$ cat src/rtl/tetra_lut_interp_seq.sv
// rtl/tetra_lut_interp_seq.sv - sequential tetrahedral 3D-LUT interpolator over a single-port LUT SRAM
// Optional TETRA_ROUND_EN: round accumulations back to node scale on out_data.
module tetra_lut_interp_seq #(
  parameter int IN_W      = 8,
  parameter int OFFSET    = 16,
  parameter int IDX_SHIFT = 4,
  parameter int FRAC_W    = 3,
  parameter int GRID      = 15,
  parameter int CH        = 4,
  parameter int CW        = 8,
  parameter int ADDR_W    = 12,
  parameter int OUT_W     = CW + FRAC_W
) (
  input  logic                  clk,
  input  logic                  rst,
  input  logic                  in_valid,
  output logic                  in_ready,
  input  logic [IN_W-1:0]       in_x,
  input  logic [IN_W-1:0]       in_y,
  input  logic [IN_W-1:0]       in_z,
  output logic                  mem_en,
  output logic [ADDR_W-1:0]     mem_addr,
  input  logic [CH*CW-1:0]      mem_rdata,
  output logic                  out_valid,
  input  logic                  out_ready,
  output logic [CH*OUT_W-1:0]   out_data
);

  localparam int WW = FRAC_W + 1;
  localparam logic [WW-1:0]     S     = WW'(1 << FRAC_W);
  localparam logic [ADDR_W-1:0] STR_X = ADDR_W'(GRID * GRID);
  localparam logic [ADDR_W-1:0] STR_Y = ADDR_W'(GRID);
  localparam logic [ADDR_W-1:0] STR_Z = ADDR_W'(1);

  typedef enum logic [1:0] {IDLE, FETCH, DRAIN, OUT} state_t;

  state_t                    state_q, state_d;
  logic [1:0]                k_q, k_d;
  logic [ADDR_W-1:0]         addr_q [4];
  logic [ADDR_W-1:0]         addr_d [4];
  logic [WW-1:0]             w_q [4];
  logic [WW-1:0]             w_d [4];
  logic signed [OUT_W-1:0]   acc_q [CH];
  logic signed [OUT_W-1:0]   acc_d [CH];

  logic [IN_W-1:0]           samp [3];
  logic [IN_W-1:0]           n [3];
  logic [IN_W-1:0]           idx [3];
  logic [WW-1:0]             lf [3];
  logic [ADDR_W-1:0]         base, off1, off2;
  logic [WW-1:0]             mx, md, mn;
  logic [1:0]                widx;
  logic                      acc_en;
  logic signed [OUT_W:0]     w_ext;
  logic signed [OUT_W:0]     lane_ext [CH];
  logic signed [OUT_W:0]     prod [CH];

  assign samp[0] = in_x;
  assign samp[1] = in_y;
  assign samp[2] = in_z;

  // Past the last cell the index pins to the final cell with full weight on the upper node.
  always_comb begin
    for (int a = 0; a < 3; a++) begin
      n[a]   = (samp[a] < IN_W'(OFFSET)) ? '0 : samp[a] - IN_W'(OFFSET);
      idx[a] = n[a] >> IDX_SHIFT;
      lf[a]  = {1'b0, n[a][IDX_SHIFT-1 -: FRAC_W]};
      if (idx[a] >= IN_W'(GRID - 1)) begin
        idx[a] = IN_W'(GRID - 2);
        lf[a]  = S;
      end
    end
    base = ADDR_W'(idx[0]) * STR_X + ADDR_W'(idx[1]) * STR_Y + ADDR_W'(idx[2]);
  end

  // off1/off2 are the strides walked from P000 towards P111; mx/md/mn follow the same axis order.
  always_comb begin
    off1 = STR_Y; off2 = STR_X; mx = lf[1]; md = lf[0]; mn = lf[2];
    if (lf[0] > lf[1]) begin
      if (lf[1] > lf[2]) begin
        off1 = STR_X; off2 = STR_Y; mx = lf[0]; md = lf[1]; mn = lf[2];
      end else if (lf[0] > lf[2]) begin
        off1 = STR_X; off2 = STR_Z; mx = lf[0]; md = lf[2]; mn = lf[1];
      end else begin
        off1 = STR_Z; off2 = STR_X; mx = lf[2]; md = lf[0]; mn = lf[1];
      end
    end else begin
      if (lf[2] > lf[1]) begin
        off1 = STR_Z; off2 = STR_Y; mx = lf[2]; md = lf[1]; mn = lf[0];
      end else if (lf[2] > lf[0]) begin
        off1 = STR_Y; off2 = STR_Z; mx = lf[1]; md = lf[2]; mn = lf[0];
      end
    end
  end

  // Read data lags the strobe by one cycle, so the weight index trails k by one.
  assign acc_en = (state_q == FETCH && k_q != 2'd0) || state_q == DRAIN;
  assign widx   = (state_q == DRAIN) ? 2'd3 : k_q - 2'd1;
  assign w_ext  = {{(OUT_W + 1 - WW){1'b0}}, w_q[widx]};

  always_comb begin
    for (int c = 0; c < CH; c++) begin
      lane_ext[c] = {{(OUT_W + 1 - CW){mem_rdata[c*CW + CW - 1]}}, mem_rdata[c*CW +: CW]};
      prod[c]     = lane_ext[c] * w_ext;
    end
  end

  always_comb begin
    state_d = state_q;
    k_d     = k_q;
    addr_d  = addr_q;
    w_d     = w_q;
    acc_d   = acc_q;
    unique case (state_q)
      IDLE: if (in_valid) begin
        state_d   = FETCH;
        k_d       = 2'd0;
        addr_d[0] = base;
        addr_d[1] = base + off1;
        addr_d[2] = base + off1 + off2;
        addr_d[3] = base + STR_X + STR_Y + STR_Z;
        w_d[0]    = S - mx;
        w_d[1]    = mx - md;
        w_d[2]    = md - mn;
        w_d[3]    = mn;
        for (int c = 0; c < CH; c++) acc_d[c] = '0;
      end
      FETCH: begin
        k_d = k_q + 2'd1;
        if (k_q == 2'd3) state_d = DRAIN;
      end
      DRAIN: state_d = OUT;
      OUT:   if (out_ready) state_d = IDLE;
      default: state_d = IDLE;
    endcase
    if (acc_en) begin
      for (int c = 0; c < CH; c++) acc_d[c] = acc_q[c] + prod[c][OUT_W-1:0];
    end
  end

  always_ff @(posedge clk) begin
    if (rst) begin
      state_q <= IDLE;
      k_q     <= '0;
      for (int i = 0; i < 4; i++) begin
        addr_q[i] <= '0;
        w_q[i]    <= '0;
      end
      for (int c = 0; c < CH; c++) acc_q[c] <= '0;
    end else begin
      state_q <= state_d;
      k_q     <= k_d;
      addr_q  <= addr_d;
      w_q     <= w_d;
      acc_q   <= acc_d;
    end
  end

  assign in_ready  = (state_q == IDLE) && !rst;
  assign mem_en    = (state_q == FETCH);
  assign mem_addr  = mem_en ? addr_q[k_q] : '0;
  assign out_valid = (state_q == OUT);

`ifdef TETRA_ROUND_EN
  localparam logic signed [OUT_W:0] RND_HALF = (OUT_W + 1)'(1 << (FRAC_W - 1));
  logic signed [OUT_W:0] rnd [CH];

  always_comb begin
    out_data = '0;
    for (int c = 0; c < CH; c++) begin
      rnd[c] = {acc_q[c][OUT_W-1], acc_q[c]} + RND_HALF;
      out_data[c*OUT_W +: OUT_W] = OUT_W'(rnd[c] >>> FRAC_W);
    end
  end
`else
  always_comb begin
    out_data = '0;
    for (int c = 0; c < CH; c++) out_data[c*OUT_W +: OUT_W] = acc_q[c];
  end
`endif

endmodule

$ cat config.mk
export PLATFORM = ihp-sg13g2
export DESIGN_NAME = tetra_lut_interp_seq
export DESIGN_NICKNAME = d
export VERILOG_FILES = /design/src/rtl/tetra_lut_interp_seq.sv
export SDC_FILE = /design/constraint.sdc
export NUM_CORES = 1
export LEC_CHECK = 0
export ABC_AREA = 1
export BUFFER_PORTS_ARGS = -buffer_cell sg13g2_buf_1
export CAP_MARGIN = 10
export CORE_MARGIN = 25
export CORE_UTILIZATION = 50
export CTS_CLUSTER_DIAMETER = 30
export CTS_CLUSTER_SIZE = 5
export DETAILED_ROUTE_END_ITERATION = 10
export GPL_TIMING_DRIVEN = 0
export PLACE_DENSITY = 0.69
export SYNTH_ARGS = -nofsm -noshare
export SYNTH_HDL_FRONTEND = slang
export SYNTH_SLANG_ARGS = --single-unit
$ cat constraint.sdc
create_clock -name clk -period 7.85 [get_ports clk]
set_input_delay 0 -clock clk [delete_from_list [all_inputs] [get_ports clk]]
set_output_delay 0 -clock clk [all_outputs]
set_load 0.01 [all_outputs]
==> results of run 1 <==
-- how the worst min path moves through the flow --
stage | start | slack (ns) | to
2_1_floorplan | out_ready | 0.09 | state_q[1]
3_3_place_gp | out_ready | 0.24 | state_q[1]
3_5_place_dp | out_ready | 0.24 | state_q[1]
4_1_cts | in_valid | 0.004 | state_q[0]
5_1_grt | in_valid | 0.02 | state_q[0]
6_report | in_valid | 0.009 | state_q[0]
-- flip-flops by register name, indices dropped and copies added, names as in the netlist --
register  cells
k_q           2
w_q          16
state_q       2
addr_q       46
out_data     44
-- critical path, delay by kind of cell (launching register included) --
family          cells  cell delay (ns)
compound gates      4             0.44
simple gates       16             1.11
xor+xnor            3             0.44
flops               1             0.19
buf+inv            10             1.39
-- metrics by stage --
step / total power, mW / hold slack [ns] / instance area (um^2)
floorplan: 2.28 / 0.0864 / 24000
global placement: 2.57 / 0.240 / 24800
detailed placement: 2.64 / 0.240 / 25200
CTS: 3.14 / 0.00375 / 25900
global route: 3.36 / 0.0157 / 25900
finish: 3.15 / 0.00876 / 25900
-- cell families (layout without fill, tap and decap cells) --
group / count (synthesis) / in the layout / synth area share [%]
buffers and inverters: 363 / 537 / 10.6
xor gates and xnor gates: 254 / 254 / 15.9
and+or+nand+nor: 976 / 976 / 34.3
AOI/OAI and AO/OA: 384 / 384 / 16.0
DFF: 110 / 110 / 23.2
other: 1 / 110 / 0.0312
-- metal layers --
layer	GRT usage [%]	wire length [um]	part of all wire [%]
Metal5	0	27	0.049
Metal4	0.308	3290	5.9
Metal3	15.1	22300	40
Metal2	27.4	30000	54
-- power by group --
group	switching (mW)	internal (mW)	total, mW
logic	1.04	0.675	1.71
clock network	0.176	0.306	0.483
registers	0.0488	0.902	0.951
-- cell usage after synthesis, types with 27 or more instances --
master	number
buf_1	56
a22oi_1	31
dfrbpq_1	110
nand2_2	64
nand2_1	384
xnor2_1	168
a21oi_1	137
nor2_1	210
o21ai_1	178
nand2b_1	76
nor2b_1	38
xor2_1	86
inv_1	259
nand3_1	120
and2_1	27
-- area by class of cell --
cell class	count	area (um^2)
Multi-Input combinational cell	1614	15400
Inverter	273	1520
Tie cell	110	798
Fill cell	2792	19600
Clock inverter	2	10.9
Sequential cell	110	5390
Buffer	90	947
Clock buffer	17	749
Timing Repair Buffer	155	1130
-- what timing repair did --
item / 4_1_cts / 5_1_grt
gates resized for setup: 0 / 0
setup buffers: 0 / 0
hold endpoints to repair: 1 / 0
setup endpoints to repair: 0 / 0
hold buffers: 1 / 0
==> impl_results.md, run 1 <==
* Clock Latency Late Sink at between 0.3 and 0.4 ns
* CTS Root Cell: buf_8
* PortBufs at 103
* Residual DRC count at 0
* Final Instance Count excl. Fillers at between 2000 and 2500
* Worst setup SP type: register
* Vias in the first global route at approximately 13000
* Synth area leader: dfrbpq_1
* Syn. warnings at 1
* Pre-Repair DR Iteration Count at 5
* Initial antenna violation count at 0
* CTS Buf Count at 17
* Worst-path clk slew at roughly 0.03 ns
* Worst-Margin Slew at around 0.43 ns
* Final WL at roughly 56000 um
* Core ar. at roughly 46000 um^2
* Post-route ant nets at 0
* R2R Path Start: k_q[0]
* Failing checks: max-fanout violations
* Die Height at approximately 270 um
* Layout Nets at 2431
* R2R depth at 33
* Data arrival, critical path at about 4 ns
* Max-fanout violation count at 1
* CTS tree: done
* Crit-path max FO at 8
* #FFs+latches synth at 110
* Leak Pwr at 1310 nW
* H-tree levels at 4
* Crit path required time at between 8 and 9 ns
* Share of cells above drive strength 1 at 6.62%
* Outcome: finished with violations
* Initial DRC count at between 900 and 1000
* Final Worst Setup Slack at approximately 4.1 ns
* Diodes inserted at 0
* Max cap viols at 0
* PD cells at about 120 nW/um^2
* Post-DR vias/cell at about 5.8
* Most common cell after layout, fill and taps aside: nand2_1
* Crit. End Element: register
* Area grow syn2layout at 11.6%
* Largest net degree at the start of global routing at 17
* Reg2reg end: out_data[43]
* Max-slew headroom at between 80% and 90%
* Crit path kind: register to register
* Syn_area_per_cell at 11.1 um^2
* Ys flop type: dfrbpq_1
* Post-layout min period at 3.71 ns
* Post-layout util at 57.0%
* Hold crit path type: input pin to register
* Most frequent cells in the layout: nand2_1, inv_1, nor2_1, buf_1, o21ai_1
* GPL Wtd Cong at about 0.49
* Drt wl/cell at ~23 um
* Yosys cell types at 33
* Starting density of the core at just over 50%
* Placed Cells at between 2000 and 2500
* Hold Path Cell Cnt at 3
* RSZ-0062 raised after global routing: false
* Sequential element share of the synthesized area at between 20% and 30%
* Critical Path End: out_data[43]
* Vias at approximately 14000
* Die area at a little over 70000 um^2
* Post-Syn Area at about 23000 um^2
* Fin crit share at roughly 47%
* Number of cell rows at 56
* Clock sinks at 110
* Pre-CTS WS at roughly 4.2 ns
* HPWL after DPL at roughly 47000 um
* R2R Setup Slk at between 4 and 5 ns
* Total track usage at around a tenth
* Hold Violations, Final at 0
* Max incr delay on CP at ~0.23 ns
* Slew Limit Fails at 0
* Crit-path slowest cell: buf_1
* Clk buf depth at 2
* First-pass GRT wire length at around 85000 um
* Cells after Synth at approximately 2100
* Die width at 266 um
* Fmax at ~0.27 GHz
* # IOs at between 100 and 150
* Top post-synthesis cells by area: dfrbpq_1, nand2_1, xnor2_1
* Worst supply voltage drop on vdd at between 0.003 and 0.004 V
* Most common cell on crit path: nand2_1
* Tap cells at 0
* Synth top area share at 23.2%
* Gr ovfl total at 0
* Final setup viols at 0
* CP startpoint: k_q[0]
* Clk_skew at roughly 0.017 ns
* Setup TNS at 0 ns
(Power assumes the default switching activity.)
==> run 2, diff against run 1 <==
--- a/config.mk
+++ b/config.mk
@@ -5,7 +5,7 @@
 export SDC_FILE = /design/constraint.sdc
 export NUM_CORES = 1
 export LEC_CHECK = 0
-export ABC_AREA = 1
+export ABC_AREA = 0
 export BUFFER_PORTS_ARGS = -buffer_cell sg13g2_buf_1
 export CAP_MARGIN = 10
 export CORE_MARGIN = 25
@@ -14,7 +14,7 @@
 export CTS_CLUSTER_SIZE = 5
 export DETAILED_ROUTE_END_ITERATION = 10
 export GPL_TIMING_DRIVEN = 0
-export PLACE_DENSITY = 0.69
+export PLACE_DENSITY = 0.71
 export SYNTH_ARGS = -nofsm -noshare
 export SYNTH_HDL_FRONTEND = slang
 export SYNTH_SLANG_ARGS = --single-unit
==> constraint.sdc (replaced) <==
create_clock -name clk -period 3 [get_ports clk]
set_input_delay 0 -clock clk [delete_from_list [all_inputs] [get_ports clk]]
set_output_delay 0 -clock clk [all_outputs]
set_load 0.01 [all_outputs]
==> impl_results.md, run 2 <==
* Outcome: finished with violations
* Failing checks: max-fanout violations, negative setup slack
* Placed Cells at just under 3000
* Worst-path clk slew at ~0.030 ns
* Min-delay src: mem_rdata[0]
* Most common cell after layout, fill and taps aside: buf_1
* Top reg by flops: addr_q
* Logic gate share of total power at a little over half
* Worst setup SP type: register
* Post-layout min period at between 3 and 4 ns
* Tap cells at 0
* Multiplexer share of the synthesized area at approximately 4%
* Post-Syn Area at slightly above 30000 um^2
* Share of cells above drive strength 1 at 10.9%
* Fmax at approximately 0.31 GHz
* Syn. warnings at 1
* Gr ovfl total at 0
* Syn_area_per_cell at between 10 and 15 um^2
* Data arrival, critical path at 3.45 ns
* Die area at about 88000 um^2
* Clk_skew at a little under 0.007 ns
* PD cells at around 200 nW/um^2
* CTS Root Cell: buf_8
* Crit. End Element: register
* First-pass GRT wire length at 139000 um
* Crit path required time at about 3.2 ns
* Clock Latency Late Sink at 0.31 ns
* Top post-synthesis cells by area: dfrbpq_1, xnor2_1, o21ai_1
* Final WL at around 96000 um
* Cells after Synth at around 2600
* Max incr delay on CP at approximately 0.24 ns
* Hold WS at 0.0583 ns
* R2R Setup Slk at -0.27 ns
* Layout Nets at approximately 3200
* Pre-Repair DR Iteration Count at 7
* Finished Cell Area at roughly 37000 um^2
* Die width at 297 um
* Drt wl/cell at roughly 30 um
* Sw frac at 37.0%
* Net Switching at ~2.8 mW
* Vias at 21800
* Crit-path leading delay family: buffers and inverters
* Initial antenna violation count at 0
* Crit-path slowest cell: a221oi_1
* Hold Violations, Final at 0
* Fin crit share at 109%
* #FFs+latches synth at between 100 and 150
* Initial DRC count at ~2700
* Synth cell count leaders: nand2_1, nor2_1, o21ai_1, a21oi_1, xnor2_1
* Die Height at 297 um
* Simple-gate share of the synthesized area at between 30 and 40%
* Area grow syn2layout at 22.1%
* H-tree levels at 4
* HPWL after DPL at slightly above 70000 um
* Ys flop type: dfrbpq_1
* Total track usage at between 10% and 20%
* Max-fanout violation count at 1
* Count leader, synth: nand2_1
* XOR/XNOR share of the synthesized area at between 10% and 20%
* Pre-CTS WS at -1.56 ns
* R2R Path Start: state_q[0]
* CP startpoint: state_q[0]
* Crit-path max FO at 6
* Setup TNS at -1.26 ns
* Worst-Margin Slew at 0.513 ns
* Yosys cell types at 43
* Max-slew headroom at between 70% and 80%
* Crit path kind: register to register
* Most frequent cells in the layout: buf_1, nand2_1, o21ai_1
* Diodes inserted at 0
* Worst supply voltage drop on vdd at just under 0.009 V
* Leak Pwr at 1620 nW
* Final Worst Setup Slack at -0.269 ns
* Final Instance Count excl. Fillers at around 3200
* Max cap viols at 0
* Sequential fraction of design power at 30.0%
* Largest net degree at the start of global routing at 17
* CTS tree: done
* Max reg flops at 46
* Internal at about 4.7 mW
* # IOs at ~120
* Vias in the first global route at about 19000
* RSZ-0062 raised after global routing: true
* Sequential element share of the synthesized area at between 10% and 20%
* Core ar. at 59600 um^2
* Slew Limit Fails at 0
* Post-route ant nets at 0
* Hold crit path type: input pin to register
* Compound-Gate Fraction of Synth Area at roughly 21%
* Clock power frac at 17.2%
* GPL Wtd Cong at between 0.5 and 0.6
* Total Power at between 7 and 8 mW
* Post-layout util at between 60 and 70%
* Residual DRC count at 0
* Largest family of logic cells by synthesized area: simple AND/OR/NAND/NOR gates
* Final setup viols at 12
* Most common cell on crit path: o21ai_1
* Buffers & Inverters on Critical Path at 12
* PortBufs at 72
* Synth area leader: dfrbpq_1
* Placed cell area at roughly 33000 um^2
* Number of cell rows at 64
* Post-DR vias/cell at approximately 7
* CTS Buf Count at 17
* Clk buf depth at 2
* Starting density of the core at 51.2%
* Clock sinks at 110
* Synth top area share at roughly 18%
* # fillers at 3223
## run 2: cell types whose count changed in the layout (fill, tap and decap cells not counted), sizes merged, moves of 41 or more
cell,delta
inv,-195
mux2,+44
nand2,-169
buf,+538
nor3,+77
a221oi,+47
and2,+45
o21ai,+72
nand4,+65
a21oi,+69
xnor2,+41
## run 2: worst min-delay path: cells and delay by family
kind / cells / cell delay (ns)
buffers and inverters: 2 / 0.17
AOI/OAI and AO/OA: 1 / 0.05
and+or+nand+nor: 1 / 0.12
## run 2: layer usage
layer	vias up	routed length, um	track usage [%]
Metal5	-	412	0
Metal4	93	14600	2.71
Metal2	9789	44700	35.0
Metal3	1816	36200	18.3
Metal1	10100	-	-
## run 2: final timing paths
path	cells past startpoint	to
setup / recovery	27	out_data[21]
hold reg to reg	2	w_q[11]
setup reg to reg	27	out_data[21]
hold / removal	4	out_data[0]
## run 2: what timing repair did
| action | in CTS | in global routing |
|---|---|---|
| pin swaps | 140 | 126 |
| endpoints found under the hold margin | 3 | 0 |
| setup buffers | 207 | 103 |
| hold buffers | 3 | 0 |
| resized for setup | 200 | 82 |
| endpoints found under the setup margin | 41 | 41 |
## run 2: area by class of cell
cell class              instances  area (um^2)  area share [%]
multi-input cells            2081        21700            58.4
clock inverters                 2         10.9          0.0292
clock buffers                  17          749            2.01
tie cells                     110          798            2.14
plain buffers                 299         3350            9.01
repair buffers                486         4750            12.8
flip-flops and latches        110         5390            14.5
inverters                      78          435            1.17
## run 2: power by group through the flow
stage                     sequential, mW  combinational, mW  clock, mW
after floorplan                     2.24               2.48          0
after global placement              2.26               3.09          0
after detailed placement            2.26               3.26          0
after CTS                           2.24               3.70       1.30
after global routing                2.25               4.25       1.35
final                               2.25               3.95       1.28
## run 2: kinds of logic (layout without fill, tap and decap cells)
group                     Yosys count  after routing
and+or+nand+nor                  1122           1122
other                               1            110
DFF                               110            110
muxes                              55             55
AOI/OAI and AO/OA                 646            646
xor gates and xnor gates          258            258
buffers and inverters             401            882
==> run 3, diff against run 2 <==
--- a/config.mk
+++ b/config.mk
@@ -14,7 +14,7 @@
 export CTS_CLUSTER_SIZE = 5
 export DETAILED_ROUTE_END_ITERATION = 10
 export GPL_TIMING_DRIVEN = 0
-export PLACE_DENSITY = 0.71
+export PLACE_DENSITY = 0.68
 export SYNTH_ARGS = -nofsm -noshare
 export SYNTH_HDL_FRONTEND = slang
 export SYNTH_SLANG_ARGS = --single-unit
==> constraint.sdc (replaced) <==
create_clock -name clk -period 3.9 [get_ports clk]
set_input_delay 0 -clock clk [delete_from_list [all_inputs] [get_ports clk]]
set_output_delay 0 -clock clk [all_outputs]
set_load 0.01 [all_outputs]
==> impl_results.md, run 3 (synthesis gave the netlist of run 2 again) <==
* PortBufs at 72
* Largest net degree at the start of global routing at 17
* Hold Violations, Final at 0
* Die width at 297 um
* Vias at between 20000 and 25000
* Clock Latency Late Sink at a little over 0.3 ns
* Hold Path Cell Cnt at 4
* Drt wl/cell at 30.1 um
* H-tree levels at 4
* Number of cell rows at 64
* Starting density of the core at 51.2%
* Crit-path max FO at 8
* Max-slew headroom at between 70% and 80%
* HPWL after DPL at ~73000 um
* Core ar. at ~60000 um^2
* CTS tree: done
* Fmax at around 0.27 GHz
* Hold crit path type: input pin to register
* Crit path kind: register to register
* Clk_skew at 0.00645 ns
* Crit. End Element: register
* Final setup viols at 0
* Residual DRC count at 0
* Post-route ant nets at 0
* Clock sinks at 110
* Post-layout min period at around 3.7 ns
* Post-DR vias/cell at a little under 7
* Most common cell after layout, fill and taps aside: buf_1
* Fin crit share at between 90% and 100%
* Data arrival, critical path at between 3 and 4 ns
* Total Power at approximately 5.3 mW
* Vias in the first global route at between 15000 and 20000
* Failing checks: max-fanout violations
* Die area at approximately 90000 um^2
* Share of cells above drive strength 1 at under 10%
* Worst supply voltage drop on vdd at about 0.0037 V
* Worst setup SP type: register
* Pre-Repair DR Iteration Count at 7
* Crit path required time at about 4.1 ns
* Setup TNS at 0 ns
* Tap cells at 0
* PD cells at 157 nW/um^2
* Diodes inserted at 0
* First-pass GRT wire length at around 130000 um
* Max-fanout violation count at 1
* Max reg flops at 46
* Layout Nets at around 3000
* Top reg by flops: addr_q
* Final WL at between 80000 and 90000 um
* Area grow syn2layout at 11.3%
* Gr ovfl total at 0
* Max cap viols at 0
* Outcome: finished with violations
* Clk buf depth at 2
* Worst-Margin Slew at 0.578 ns
* CTS Root Cell: buf_8
* GPL Wtd Cong at approximately 0.53
* # fillers at 3553
* # IOs at 119
* Initial antenna violation count at 0
* Initial DRC count at a little under 2000
* Leak Pwr at between 1500 and 2000 nW
* CTS Buf Count at 17
* Worst-path clk slew at roughly 0.030 ns
* Total track usage at 12.9%
* Slew Limit Fails at 0
* Most frequent cells in the layout: buf_1, nand2_1, nor2_1
* Die Height at between 200 and 300 um
* R2R depth at 27
[run 3: cell types whose count changed in the layout (fill, tap and decap cells not counted), moves of 13 or more]
cell	change
a21oi_2	-13
buf_1	-158
buf_2	-28
buf_16	-24
buf_8	-25
a21oi_1	+13
[run 3: area by class of cell]
class / instances / area, um^2 / area share [%]
multi-input cells: 2081 / 21400 / 63.2
flip-flops and latches: 110 / 5390 / 15.9
plain buffers: 323 / 3260 / 9.59
repair buffers: 234 / 1870 / 5.52
tie cells: 110 / 798 / 2.35
clock buffers: 17 / 749 / 2.21
inverters: 78 / 434 / 1.28
clock inverters: 2 / 10.9 / 0.0321
[run 3: report_power, final]
group          internal (mW)  total, mW  switching, mW
clock network          0.617      0.984          0.366
registers               1.68       1.73         0.0483
logic                   1.07       2.63           1.56
total                   3.37       5.35           1.97
[run 3: path summary, 6_finish.rpt]
check | startpoint | to | slack (ns)
setup / recovery | state_q[1] | out_data[43] | 0.20
hold / removal | mem_rdata[8] | out_data[11] | 0.05
hold reg to reg | w_q[7] | w_q[7] | 0.29
setup reg to reg | state_q[1] | out_data[43] | 0.20
[run 3: worst max-delay path, stage by stage (launching register included)]
cell	delay [ns]
dfrbpq_1	0.22
buf_16	0.09
buf_2	0.11
nor2b_2	0.13
buf_8	0.10
buf_16	0.07
buf_2	0.12
nor3_2	0.11
nor3_2	0.12
buf_4	0.15
buf_2	0.15
buf_8	0.12
buf_2	0.11
buf_4	0.14
buf_2	0.13
buf_4	0.15
buf_2	0.13
buf_4	0.16
nand4_1	0.18
buf_1	0.11
nand4_1	0.07
nand2b_1	0.16
or4_1	0.24
nand4_1	0.06
buf_4	0.10
mux2_2	0.20
nor2_2	0.06
nand3b_1	0.07
[run 3: routing by layer]
| layer | global-route usage, % | wire, um |
|---|---|---|
| Metal4 | 1.75 | 10600 |
| Metal5 | 0 | 302 |
| Metal3 | 18.0 | 34600 |
| Metal2 | 33.5 | 43500 |
[run 3: stage by stage]
step	hold WS, ns	cells	worst slack [ns]	cell area [um^2]	utilization (%)
after floorplan	0.168	2702	1.16	31300	-
final	0.0525	2955	0.201	33900	57.0
after CTS	0.0206	2940	0.0128	33700	56.7
after global routing	0.0564	2955	-0.00104	33900	57.0
after global placement	0.247	2774	0.484	31800	53.4
after detailed placement	0.247	2905	-0.693	32800	55.0
[run 3: repair_timing]
action | in CTS | in global routing
setup endpoints to repair | 13 | 12
pin swaps | 8 | 14
hold buffers | 3 | 0
gates resized for setup | 21 | 31
setup buffers | 13 | 15
hold endpoints to repair | 2 | 0
